[src/rtl/ni_tx_controller.sv]
// NoC transmit controller: queues execute-stage words and sends each as a header/tail packet.
// Optional NI_TX_STATS_EN macro adds packet and stall counters.
module ni_tx_controller #(
    parameter int unsigned DEPTH  = 4,
    parameter int unsigned DEST_W = 4,
    parameter int unsigned SRC_ID = 0
) (
    input  logic              clk,
    input  logic              rst,
    input  logic              ni_req_E,
    input  logic [31:0]       NI_in,
    input  logic [DEST_W-1:0] ni_dest_E,
    output logic              stall_E,
    output logic              flit_valid,
    input  logic              flit_ready,
    output logic [33:0]       flit_out,
    output logic              tx_busy
`ifdef NI_TX_STATS_EN
    ,
    output logic [31:0]       pkt_count,
    output logic [31:0]       stall_count
`endif
);

    localparam int unsigned PTR_W   = $clog2(DEPTH);
    localparam int unsigned CNT_W   = PTR_W + 1;
    localparam int unsigned ENTRY_W = DEST_W + 32;
    localparam int unsigned PAD_W   = 32 - 2 * DEST_W;

    typedef enum logic [1:0] {
        IDLE = 2'd0,
        HEAD = 2'd1,
        BODY = 2'd2
    } state_t;

    state_t             state_q, state_d;
    logic [PTR_W-1:0]   wr_ptr_q, wr_ptr_d;
    logic [PTR_W-1:0]   rd_ptr_q, rd_ptr_d;
    logic [CNT_W-1:0]   count_q, count_d;
    logic [ENTRY_W-1:0] mem_q [DEPTH];

    logic               full;
    logic               push;
    logic               pop;
    logic [ENTRY_W-1:0] head;
    logic [DEST_W-1:0]  head_dest;
    logic [31:0]        head_data;

`ifdef NI_TX_STATS_EN
    logic [31:0] pkt_count_q, pkt_count_d;
    logic [31:0] stall_count_q, stall_count_d;
`endif

    assign full      = (count_q == CNT_W'(DEPTH));
    assign head      = mem_q[rd_ptr_q];
    assign head_dest = head[ENTRY_W-1:32];
    assign head_data = head[31:0];

    // Next-state: FIFO bookkeeping and packet serialiser
    always_comb begin
        push     = ni_req_E && !full;
        pop      = (state_q == BODY) && flit_ready;
        wr_ptr_d = wr_ptr_q;
        rd_ptr_d = rd_ptr_q;
        count_d  = count_q;
        state_d  = state_q;

        if (push) begin
            wr_ptr_d = wr_ptr_q + PTR_W'(1);
        end
        if (pop) begin
            rd_ptr_d = rd_ptr_q + PTR_W'(1);
        end
        if (push && !pop) begin
            count_d = count_q + CNT_W'(1);
        end else if (!push && pop) begin
            count_d = count_q - CNT_W'(1);
        end

        case (state_q)
            IDLE: begin
                if (count_q != '0) begin
                    state_d = HEAD;
                end
            end
            HEAD: begin
                if (flit_ready) begin
                    state_d = BODY;
                end
            end
            BODY: begin
                // Chain straight into the next header when more words are queued
                if (flit_ready) begin
                    state_d = (count_q > CNT_W'(1)) ? HEAD : IDLE;
                end
            end
            default: state_d = IDLE;
        endcase
    end

`ifdef NI_TX_STATS_EN
    always_comb begin
        pkt_count_d   = pkt_count_q;
        stall_count_d = stall_count_q;
        if (pop) begin
            pkt_count_d = pkt_count_q + 32'd1;
        end
        if (full && ni_req_E) begin
            stall_count_d = stall_count_q + 32'd1;
        end
    end
`endif

    always_ff @(posedge clk) begin
        if (rst) begin
            state_q  <= IDLE;
            wr_ptr_q <= '0;
            rd_ptr_q <= '0;
            count_q  <= '0;
`ifdef NI_TX_STATS_EN
            pkt_count_q   <= '0;
            stall_count_q <= '0;
`endif
        end else begin
            state_q  <= state_d;
            wr_ptr_q <= wr_ptr_d;
            rd_ptr_q <= rd_ptr_d;
            count_q  <= count_d;
`ifdef NI_TX_STATS_EN
            pkt_count_q   <= pkt_count_d;
            stall_count_q <= stall_count_d;
`endif
        end
    end

    // Payload storage needs no reset; occupancy is tracked by the pointers
    always_ff @(posedge clk) begin
        if (!rst && push) begin
            mem_q[wr_ptr_q] <= {ni_dest_E, NI_in};
        end
    end

    always_comb begin
        flit_out = '0;
        case (state_q)
            HEAD:    flit_out = {2'b01, head_dest, DEST_W'(SRC_ID), {PAD_W{1'b0}}};
            BODY:    flit_out = {2'b10, head_data};
            default: flit_out = '0;
        endcase
    end

    assign flit_valid = (state_q != IDLE);
    assign stall_E    = full;
    assign tx_busy    = (count_q != '0) || (state_q != IDLE);

`ifdef NI_TX_STATS_EN
    assign pkt_count   = pkt_count_q;
    assign stall_count = stall_count_q;
`endif

endmodule

[config.mk]
export PLATFORM = ihp-sg13g2
export DESIGN_NAME = ni_tx_controller
export DESIGN_NICKNAME = d
export VERILOG_FILES = /design/src/rtl/ni_tx_controller.sv
export SDC_FILE = /design/constraint.sdc
export NUM_CORES = 1
export LEC_CHECK = 0
export ABC_AREA = 1
export BUFFER_PORTS_ARGS = -buffer_cell sg13g2_buf_2
export CORE_MARGIN = 25
export CORE_UTILIZATION = 40
export DETAILED_ROUTE_END_ITERATION = 8
export GPL_TIMING_DRIVEN = 1
export SLEW_MARGIN = 20
export SYNTH_ARGS = -nofsm -noshare
export SYNTH_HDL_FRONTEND = slang
export SYNTH_SLANG_ARGS = --single-unit
[constraint.sdc]
create_clock -name clk -period 1 [get_ports clk]
set_clock_uncertainty 0.15 [all_clocks]
set_input_delay 0.2 -clock clk [delete_from_list [all_inputs] [get_ports clk]]
set_output_delay 0.2 -clock clk [all_outputs]
set_load 0.01 [all_outputs]
# Yosys cells after proc, flatten, opt, wreduce, memory -nomap -nowiden
# Memory sizes are Yosys's and may differ from the RTL's. A register that Yosys moved wholly into a read port is not among the register bits.
# Cells that the tools add are included.
# classes
addsub	4
n_lt_le_gt_ge	1
n_eq_ne	6
muxes	12
n_reduce_logical	15
# ops
operator	count
case mux 34 bit (2 select lines)	1
2-to-1 mux 2 bit	5
2-to-1 mux 3 bit	2
!= test 2 bit, second input constant	3
case mux 2 bit (3 select lines)	1
logical AND 1 bit	5
adder 2 x 1 -> 2 bit, second input constant	2
zero test 1 bit	4
nonzero test 2 bit	2
adder 3 x 1 -> 3 bit, second input constant	1
equality test 3 bit, second input constant	1
greater-than comparator 3 x 1 -> 1 bit, second input constant	1
2-to-1 mux 1 bit	3
AND reduction 3 bit	1
nonzero test 3 bit	1
subtractor 3 x 1 -> 3 bit, second input constant	1
equality test 2 x 1 -> 1 bit, second input constant	1
equality test 2 bit, second input constant	1
zero test 2 bit	1
logical OR 1 bit	1
# totals
regBits	9
ram_bits	144
in_bits	40
output_inout_bits	37
wordCells	43
n_memories	1
# mem_list
memory	words	width	rd	rd_clocked_by_memory_dff	write_ports	line	source
mem_q	4	36	1	1	1	40	logic [ENTRY_W-1:0] mem_q [DEPTH];

# Longest topological paths before layout
# Gate-level depths: netlist of run 1.
# depth
ltp_word	7
mapped_depth	9
ltp_nobuf	8

# Worst setup path after synthesis of run 1
# OpenSTA, ideal clock, no wires.
# synth_path
path_kind	flip-flop to flip-flop
start	reg count_q[0]
end	mem mem_q[3][22] (netlist name)
setup_time_ps	123
t_arrival_ps	817
required_ps	727
path_slack_ps	-90
path_stages_with_launch	10
path_buffers	2
period_less_slack_ps	1090
path_cell_list	dfrbpq_1 nor2_2 nand2_2 nand2_2 nor3_2 nand2_2 buf_8 buf_8 nand2_1 o21ai_1
# synth_via
elab_chain_len	6
# synth_lines
item	line	source
start, declared	39	logic [CNT_W-1:0] count_q, count_d;
start signal, assigned	128	count_q <= count_d;
equality test 3 bit	54	assign full = (count_q == CNT_W'(DEPTH));
zero test 1 bit	61	push = ni_req_E && !full;
logical AND 1 bit	61	
logical AND 1 bit	138	if (!rst && push) begin
2-to-1 mux 1 bit	138	
2-to-1 mux 1 bit (not written as such)	139	mem_q[wr_ptr_q] <= {ni_dest_E, NI_in};
end, declared	40	
# No other way between the ends.

==> results of run 1 <==
[cell families after synthesis]
kind of cell / synth area share
compound gates: 0.171
xor+xnor: 0.00104
buf+inv: 0.108
flops: 0.545
other cells: 0.000521
simple gates: 0.174
[critical path: cells and delay by family, from the launching register on]
kind	cells	cell delay, ns
AO/OA/AOI/OAI	1	0.10
flip-flops	1	0.23
AND/OR/NAND/NOR	2	0.14
buffers and inverters	5	0.38
[sequential cells by signal, summed over array words and instances (netlist names), named ones only]
signal,flops
count_q,3
rd_ptr_q,2
mem_q,144
wr_ptr_q,2
state_q,2
[worst paths after layout]
check                     from      endpoint  slack [ns]  cells past startpoint
hold reg to reg   mem_q[1][19]  mem_q[1][19]        0.13                      2
setup reg to reg    count_q[1]  mem_q[2][22]       -0.28                     10
hold / removal        ni_req_E   wr_ptr_q[0]       -0.03                      4
setup / recovery     flip-flop   flit_out[4]       -0.57                      8
[cells in the mapped netlist (all sizes together), types with 2 or more instances]
master	n	area, µm²
nand2b	74	671
nor3	4	43.5
inv	88	492
nand3	41	372
or2	4	36.3
nand4	3	32.7
dfrbpq	155	7590
nand2	160	1190
buf	59	1010
nor2	6	50.8
a21oi	77	704
o21ai	184	1670
nor2b	2	18.1
[layer usage]
layer	wire length [µm]	vias to the layer above	share of wire	global-route usage
Metal1	-	3661	-	-
Metal2	16000	2848	0.56	0.170
Metal3	12000	66	0.42	0.107
Metal4	439	0	0.015	0
Metal5	0	-	0	0
[stage by stage]
stage / total power [mW] / utilization / instance area (µm²)
after detailed placement: 14.0 / 0.504 / 17000
after CTS: 21.5 / 0.625 / 21100
after global placement: 13.9 / 0.504 / 17000
after floorplan: 13.1 / - / 16000
final: 21.5 / 0.639 / 21500
after global routing: 22.4 / 0.639 / 21500
[layout by cell type, fill, tap and decap left out, types with 3 or more instances in the layout]
cell type	synthesis	layout
sg13g2_buf_2	15	89
sg13g2_dfrbpq_1	155	149
sg13g2_buf_4	13	12
sg13g2_buf_16	4	68
sg13g2_a21oi_1	76	18
sg13g2_nor2_2	2	5
sg13g2_inv_1	85	85
sg13g2_buf_8	19	77
sg13g2_inv_4	2	3
sg13g2_nand3_1	41	41
sg13g2_dlygate4sd3_1	0	38
sg13g2_dfrbpq_2	0	6
sg13g2_o21ai_1	184	184
sg13g2_inv_2	1	4
sg13g2_buf_1	8	50
sg13g2_nor3_2	1	4
sg13g2_nand2_2	9	69
sg13g2_a21oi_2	1	59
sg13g2_nand2_1	151	91
sg13g2_or2_1	4	4
sg13g2_tiehi	1	155
sg13g2_nand2b_1	74	74
sg13g2_nand4_1	3	3
[power by group]
group	switching (mW)	internal (mW)
combinational	1.55	1.85
sequential	0.606	10.6
clock	2.15	4.77
[area by class of cell]
type	count	area, µm²
Sequential cell	155	7600
Clock inverter	5	27.2
Timing Repair Buffer	284	5350
Fill cell	1644	12200
Multi-Input combinational cell	558	5400
Clock buffer	50	1510
Inverter	88	515
Tie cell	155	1120
[repair_timing]
action / in CTS / in global routing
setup buffers: 27 / 14
endpoints found under the setup margin: 189 / 191
gates resized for setup: 162 / 57
pin swaps: 40 / 35
hold endpoints to repair: 147 / 1
==> results.rst, run 1 <==
.. list-table::
   :header-rows: 1

   * - Metric
     - Value
   * - Number of vias in the routed layout
     - 6575
   * - CTS sink count
     - 155
   * - Worst Setup Slack, final
     - -0.573 ns
   * - Number of I/O port buffers
     - 76
   * - Data arrival time of the critical path
     - 1.22 ns
   * - Die width
     - 237 µm
   * - Final hold slack
     - -0.0308 ns
   * - Failing checks
     - hold timing, fanout limit, setup timing
   * - Number of synthesized register bits
     - 155
   * - Final count of negative-setup-slack endpoints
     - 190
   * - Dpl ws
     - -0.384 ns
   * - I/O Pins
     - 77
   * - Post-detail-place hpwl
     - 20000 µm
   * - GP Congestion
     - 0.510
   * - Pin count of the biggest net entering global routing
     - 17
   * - Final worst path period need
     - 1.57 ns
   * - Number of hold-repair buffers added at the cts stage
     - 38
   * - Starting density of the core
     - 0.413
   * - Final routed DRC violation total
     - 0
   * - Total leakage power
     - 969 nW
   * - First-pass GRT wire length
     - 44300 µm
   * - Number of standard-cell rows in the floorplan
     - 48
   * - Master cell of the clock root buffer
     - sg13g2_buf_8
   * - Endpoints failing hold
     - 1
   * - Clock latency on the worst-skew pair
     - 0.37 ns
   * - Count of yosys warnings during synthesis
     - 1
   * - Depth of the CTS H-tree
     - 5
   * - Portion of the post-synthesis area used by sequential elements
     - 0.545
   * - Outcome
     - complete, but fails checks
   * - Count of distinct cell types in the synthesized netlist
     - 27
   * - Iteration count of the initial detailed-routing pass
     - 4
   * - Data required time of the worst path
     - 0.65 ns
   * - Post-Syn Area per Cell
     - 16.2 µm²
   * - CTS Buffer Depth
     - 3
   * - Post-route fraction of the period consumed by the critical path
     - 1.57
   * - Post-synthesis cell count
     - 861
   * - Ratio of cells with drive above 1 in the final layout
     - 0.307
   * - Number of instances in the placed design
     - 1172
   * - Most common cell on crit path
     - sg13g2_buf_16
   * - TritonCTS buffer count
     - 49
   * - Initial drt markers
     - 251
   * - Total standard cell area after synthesis
     - 13900 µm²
   * - Final Instance Count excl. Fillers
     - 1295
   * - Via density per instance
     - 5.08
   * - Antenna-violating nets left
     - 0
   * - Max-slew headroom at the worst pin
     - 0.929
   * - Number of tapcells
     - 0
   * - Largest stage delay on the critical path
     - 0.23 ns
   * - Full die area
     - 56000 µm²
   * - Layout overhead on the synthesized area
     - 54.5%
   * - Aggregate routed wire length
     - 28400 µm
   * - Overflow after GRT
     - 0
   * - Worst setup path category
     - reg -> out
   * - RSZ-0062 raised after global routing
     - yes
   * - Antenna violations before repair
     - 0
   * - Setup crit end kind
     - output pin
   * - Timing-limited maximum frequency
     - 636 MHz
   * - Chip Height
     - 237 µm
   * - Area of the core region
     - 33700 µm²
   * - Net count reported at finish
     - 1331
   * - Number of global-route vias before repair
     - 6946
   * - Final setup TNS
     - -53.00 ns
   * - Worst-margin pin slew
     - 0.178 ns
   * - Primary FF master, synth
     - sg13g2_dfrbpq_1
   * - Power density of the placed cells
     - 1000 nW/µm²
   * - Pins Over Slew Limit
     - 0
   * - TritonCTS clock tree
     - done
   * - Max-capacitance violation count
     - 0
   * - Average wire length per cell after detail routing
     - 21.9 µm
   * - Max-fanout violation count
     - 1
   * - Sequence of cells on the critical path
     - inv_8 -> buf_16 -> buf_8 -> buf_16 -> nand2b_1 -> nand3_1 -> a21oi_2 -> buf_2
   * - Class of the tightest hold or removal check
     - in -> reg
   * - Max stage delay cell, worst path
     - sg13g2_dfrbpq_2
   * - Crit path launch type
     - flip-flop
   * - Number of antenna diodes
     - 0
   * - Clk pin slew, worst setup/hold paths
     - 0.03 ns
   * - Global-route usage over all layers
     - 0.0678
   * - Worst ir drop on vdd
     - 13.5 mV
   * - Worst-path maximum fanout
     - 8
No activity file was read; power rests on OpenSTA's default activity.
==> inputs of run 2 (changes only) <==
--- a/config.mk
+++ b/config.mk
@@ -8,9 +8,10 @@
 export ABC_AREA = 1
 export BUFFER_PORTS_ARGS = -buffer_cell sg13g2_buf_2
 export CORE_MARGIN = 25
-export CORE_UTILIZATION = 40
+export CORE_UTILIZATION = 46
 export DETAILED_ROUTE_END_ITERATION = 8
 export GPL_TIMING_DRIVEN = 1
+export PLACE_DENSITY = 0.69
 export SLEW_MARGIN = 20
 export SYNTH_ARGS = -nofsm -noshare
 export SYNTH_HDL_FRONTEND = slang
==> results.rst, run 2 (synthesized netlist as in run 1, its figures left out) <==
.. list-table::
   :header-rows: 1

   * - Metric
     - Value
   * - Pins Over Slew Limit
     - 0
   * - Depth of the worst register-to-register path
     - 9
   * - Max stage delay cell, worst path
     - sg13g2_dfrbpq_2
   * - Final core utilization
     - 0.736
   * - Number of standard-cell rows in the floorplan
     - 45
   * - Number of logic stages on the critical path including buffering
     - 7
   * - Psw
     - 4.38 mW
   * - Worst ir drop on vdd
     - 22.5 mV
   * - Depth of the CTS H-tree
     - 5
   * - Max-slew headroom at the worst pin
     - 0.929
   * - Final routed DRC violation total
     - 0
   * - Placed instance area
     - 17000 µm²
   * - Overflow after GRT
     - 0
   * - Chip Height
     - 224 µm
   * - Die width
     - 224 µm
   * - Initial drt markers
     - 300
   * - Iteration count of the initial detailed-routing pass
     - 4
   * - Timing-limited maximum frequency
     - 636 MHz
   * - Full die area
     - 50200 µm²
   * - Antenna-violating nets left
     - 0
   * - Worst flop-to-flop path startpoint
     - count_q[0]
   * - First-pass GRT wire length
     - 44300 µm
   * - Total leakage power
     - 714 nW
   * - Power share of the combinational group
     - 0.165
   * - Net count reported at finish
     - 1333
   * - GR Util Metal4
     - 0.000859
   * - Power density of the placed cells
     - 1000 nW/µm²
   * - Endpoint of the worst setup timing path
     - flit_out[29]
   * - Final worst path period need
     - 1.57 ns
   * - Aggregate routed wire length
     - 29200 µm
   * - Number of antenna diodes
     - 0
   * - Leading cell type in the layout, fill and taps excluded
     - sg13g2_o21ai_1
   * - Metal2 Track Usage GR
     - 0.182
   * - Pin count of the biggest net entering global routing
     - 17
   * - Number of vias in the routed layout
     - 6682
   * - Dpl ws
     - -0.253 ns
   * - Crit path launch type
     - flip-flop
   * - Via density per instance
     - 5.15
   * - RSZ-0062 raised after global routing
     - yes
   * - Number of instances in the placed design
     - 1175
   * - Metal3 track demand over resource in global routing
     - 0.119
   * - Register-to-register setup slack
     - -0.33 ns
   * - Ratio of cells with drive above 1 in the final layout
     - 0.322
   * - Top cell family by delay on the critical path
     - compound AO/OA/AOI/OAI gates
   * - Worst-path maximum fanout
     - 8
   * - Reg with most FFs
     - mem_q
   * - Setup crit end kind
     - output pin
   * - Data arrival time of the critical path
     - 1.22 ns
   * - Filler Cell Count
     - 1224
   * - Layout overhead on the synthesized area
     - 55.6%
   * - Area of all placed cells without fillers
     - 21700 µm²
   * - Clock network fraction of total power
     - 0.317
   * - Max-fanout violation count
     - 1
   * - Commonest non-fill, non-tap cells in the layout
     - 184 x sg13g2_o21ai_1, 155 x sg13g2_tiehi, 148 x sg13g2_dfrbpq_1
   * - GP Congestion
     - 0.495
   * - Post-route fraction of the period consumed by the critical path
     - 1.57
   * - Sequence of cells on the critical path
     - inv_8 -> buf_8 -> a21oi_1 -> o21ai_1 -> a21oi_2 -> or2_1 -> buf_2
   * - Endpoints failing hold
     - 1
   * - Average wire length per cell after detail routing
     - 22.5 µm
   * - Antenna violations before repair
     - 0
   * - Clock latency on the worst-skew pair
     - 0.37 ns
   * - Number of I/O port buffers
     - 76
   * - Worst-margin pin slew
     - 0.178 ns
   * - Global-route usage over all layers
     - 0.0738
   * - Final count of negative-setup-slack endpoints
     - 191
   * - Switching share of total power
     - 0.202
   * - Class of the tightest hold or removal check
     - in -> reg
   * - Area of the core region
     - 29500 µm²
   * - Final hold slack
     - -0.0286 ns
   * - I/O Pins
     - 77
   * - Registers with the highest flip-flop counts
     - mem_q: 144 flops, count_q: 3 flops
   * - Clk pin slew, worst setup/hold paths
     - 0.03 ns
   * - TritonCTS clock tree
     - done
   * - TritonCTS buffer count
     - 49
   * - Number of tapcells
     - 0
   * - Master cell of the clock root buffer
     - sg13g2_buf_8
   * - CTS Buffer Depth
     - 3
   * - Max-capacitance violation count
     - 0
   * - Post-detail-place hpwl
     - 19500 µm
   * - Cell depth of the worst min-delay path
     - 4
   * - CTS sink count
     - 155
   * - Data required time of the worst path
     - 0.65 ns
   * - Critical register-to-register path endpoint
     - mem_q[2][26]
   * - Busiest layer in global routing
     - Metal2
   * - Number of flip-flops under the largest register name
     - 144
   * - Worst Setup Slack, final
     - -0.571 ns
   * - Seq pwr share
     - 0.519
   * - Cell internal power dissipation
     - 17.3 mW
   * - Starting density of the core
     - 0.473
   * - Failing checks
     - hold timing, fanout limit, setup timing
   * - Count of buffering cells on the critical path with inverters included
     - 3
   * - Worst setup path category
     - reg -> out
   * - Final Instance Count excl. Fillers
     - 1297
   * - Number of global-route vias before repair
     - 7055
   * - Outcome
     - complete, but fails checks
   * - Number of hold-repair buffers added at the cts stage
     - 38
   * - Power consumption
     - 21.7 mW
   * - Largest stage delay on the critical path
     - 0.23 ns
-- run 2: changes by cell type in the layout (fill, tap and decap cells not counted), moves of 2 or more --
cell	before	now
sg13g2_buf_4	12	16
sg13g2_buf_2	89	87
sg13g2_a21oi_2	59	63
sg13g2_a21oi_1	18	14
sg13g2_nor2_2	5	3
sg13g2_buf_8	77	88
sg13g2_nand2_1	91	85
sg13g2_nor2_1	1	3
sg13g2_buf_16	68	65
sg13g2_buf_1	50	42
sg13g2_nand2_2	69	75
-- run 2: timing repair --
item                                   4_1_cts  5_1_grt
pin swaps                                   21       30
resized for setup                          158       88
endpoints found under the hold margin      146        1
setup endpoints to repair                  189      192
setup buffers                               23        9
-- run 2: layer usage --
layer / part of all wire / vias to the layer above / wire [µm]
Metal5: 0 / - / 0
Metal4: 0.019 / 0 / 542
Metal3: 0.42 / 83 / 12300
Metal2: 0.56 / 2933 / 16400
Metal1: - / 3666 / -
-- run 2: worst min path at each step --
stage	startpoint	endpoint	slack [ns]
finish	ni_req_E	wr_ptr_q[0]	-0.03
global route	ni_req_E	wr_ptr_q[0]	-0.04
CTS	ni_req_E	wr_ptr_q[0]	0.008
detailed placement	mem_q[1][16]	mem_q[1][16]	0.13
global placement	mem_q[1][25]	mem_q[1][25]	0.12
floorplan	mem_q[1][27]	mem_q[1][27]	0.11
-- run 2: tightest hold or removal path: stages --
cell and delay, ns:
sg13g2_buf_2 0.06, sg13g2_nand2_2 0.06, sg13g2_buf_8 0.08, sg13g2_a21oi_1 0.05
-- run 2: layout make-up --
type | instances | area (µm²) | share of cell area
repair buffers | 286 | 5460 | 0.252
inverters | 88 | 515 | 0.0238
clock inverters | 5 | 27.2 | 0.00126
clock buffers | 50 | 1510 | 0.0697
flip-flops and latches | 155 | 7610 | 0.351
multi-input cells | 558 | 5440 | 0.251
tie cells | 155 | 1120 | 0.0519
-- run 2: stage by stage --
stage	hold WS (ns)	setup TNS, ns
finish	-0.0286	-48.77
global route	-0.0369	-63.42
CTS	0.00751	-47.48
detailed placement	0.126	-29.69
global placement	0.123	-26.46
floorplan	0.114	-7.02
-- run 2: power groups by stage --
stage          combinational, mW  clock, mW  sequential, mW
5_1_grt                     3.94       7.23            11.4
6_report                    3.58       6.87            11.3
4_1_cts                     3.16       6.94            11.2
2_1_floorplan               2.08          0            11.1
3_3_place_gp                2.63          0            11.2
3_5_place_dp                2.70          0            11.3
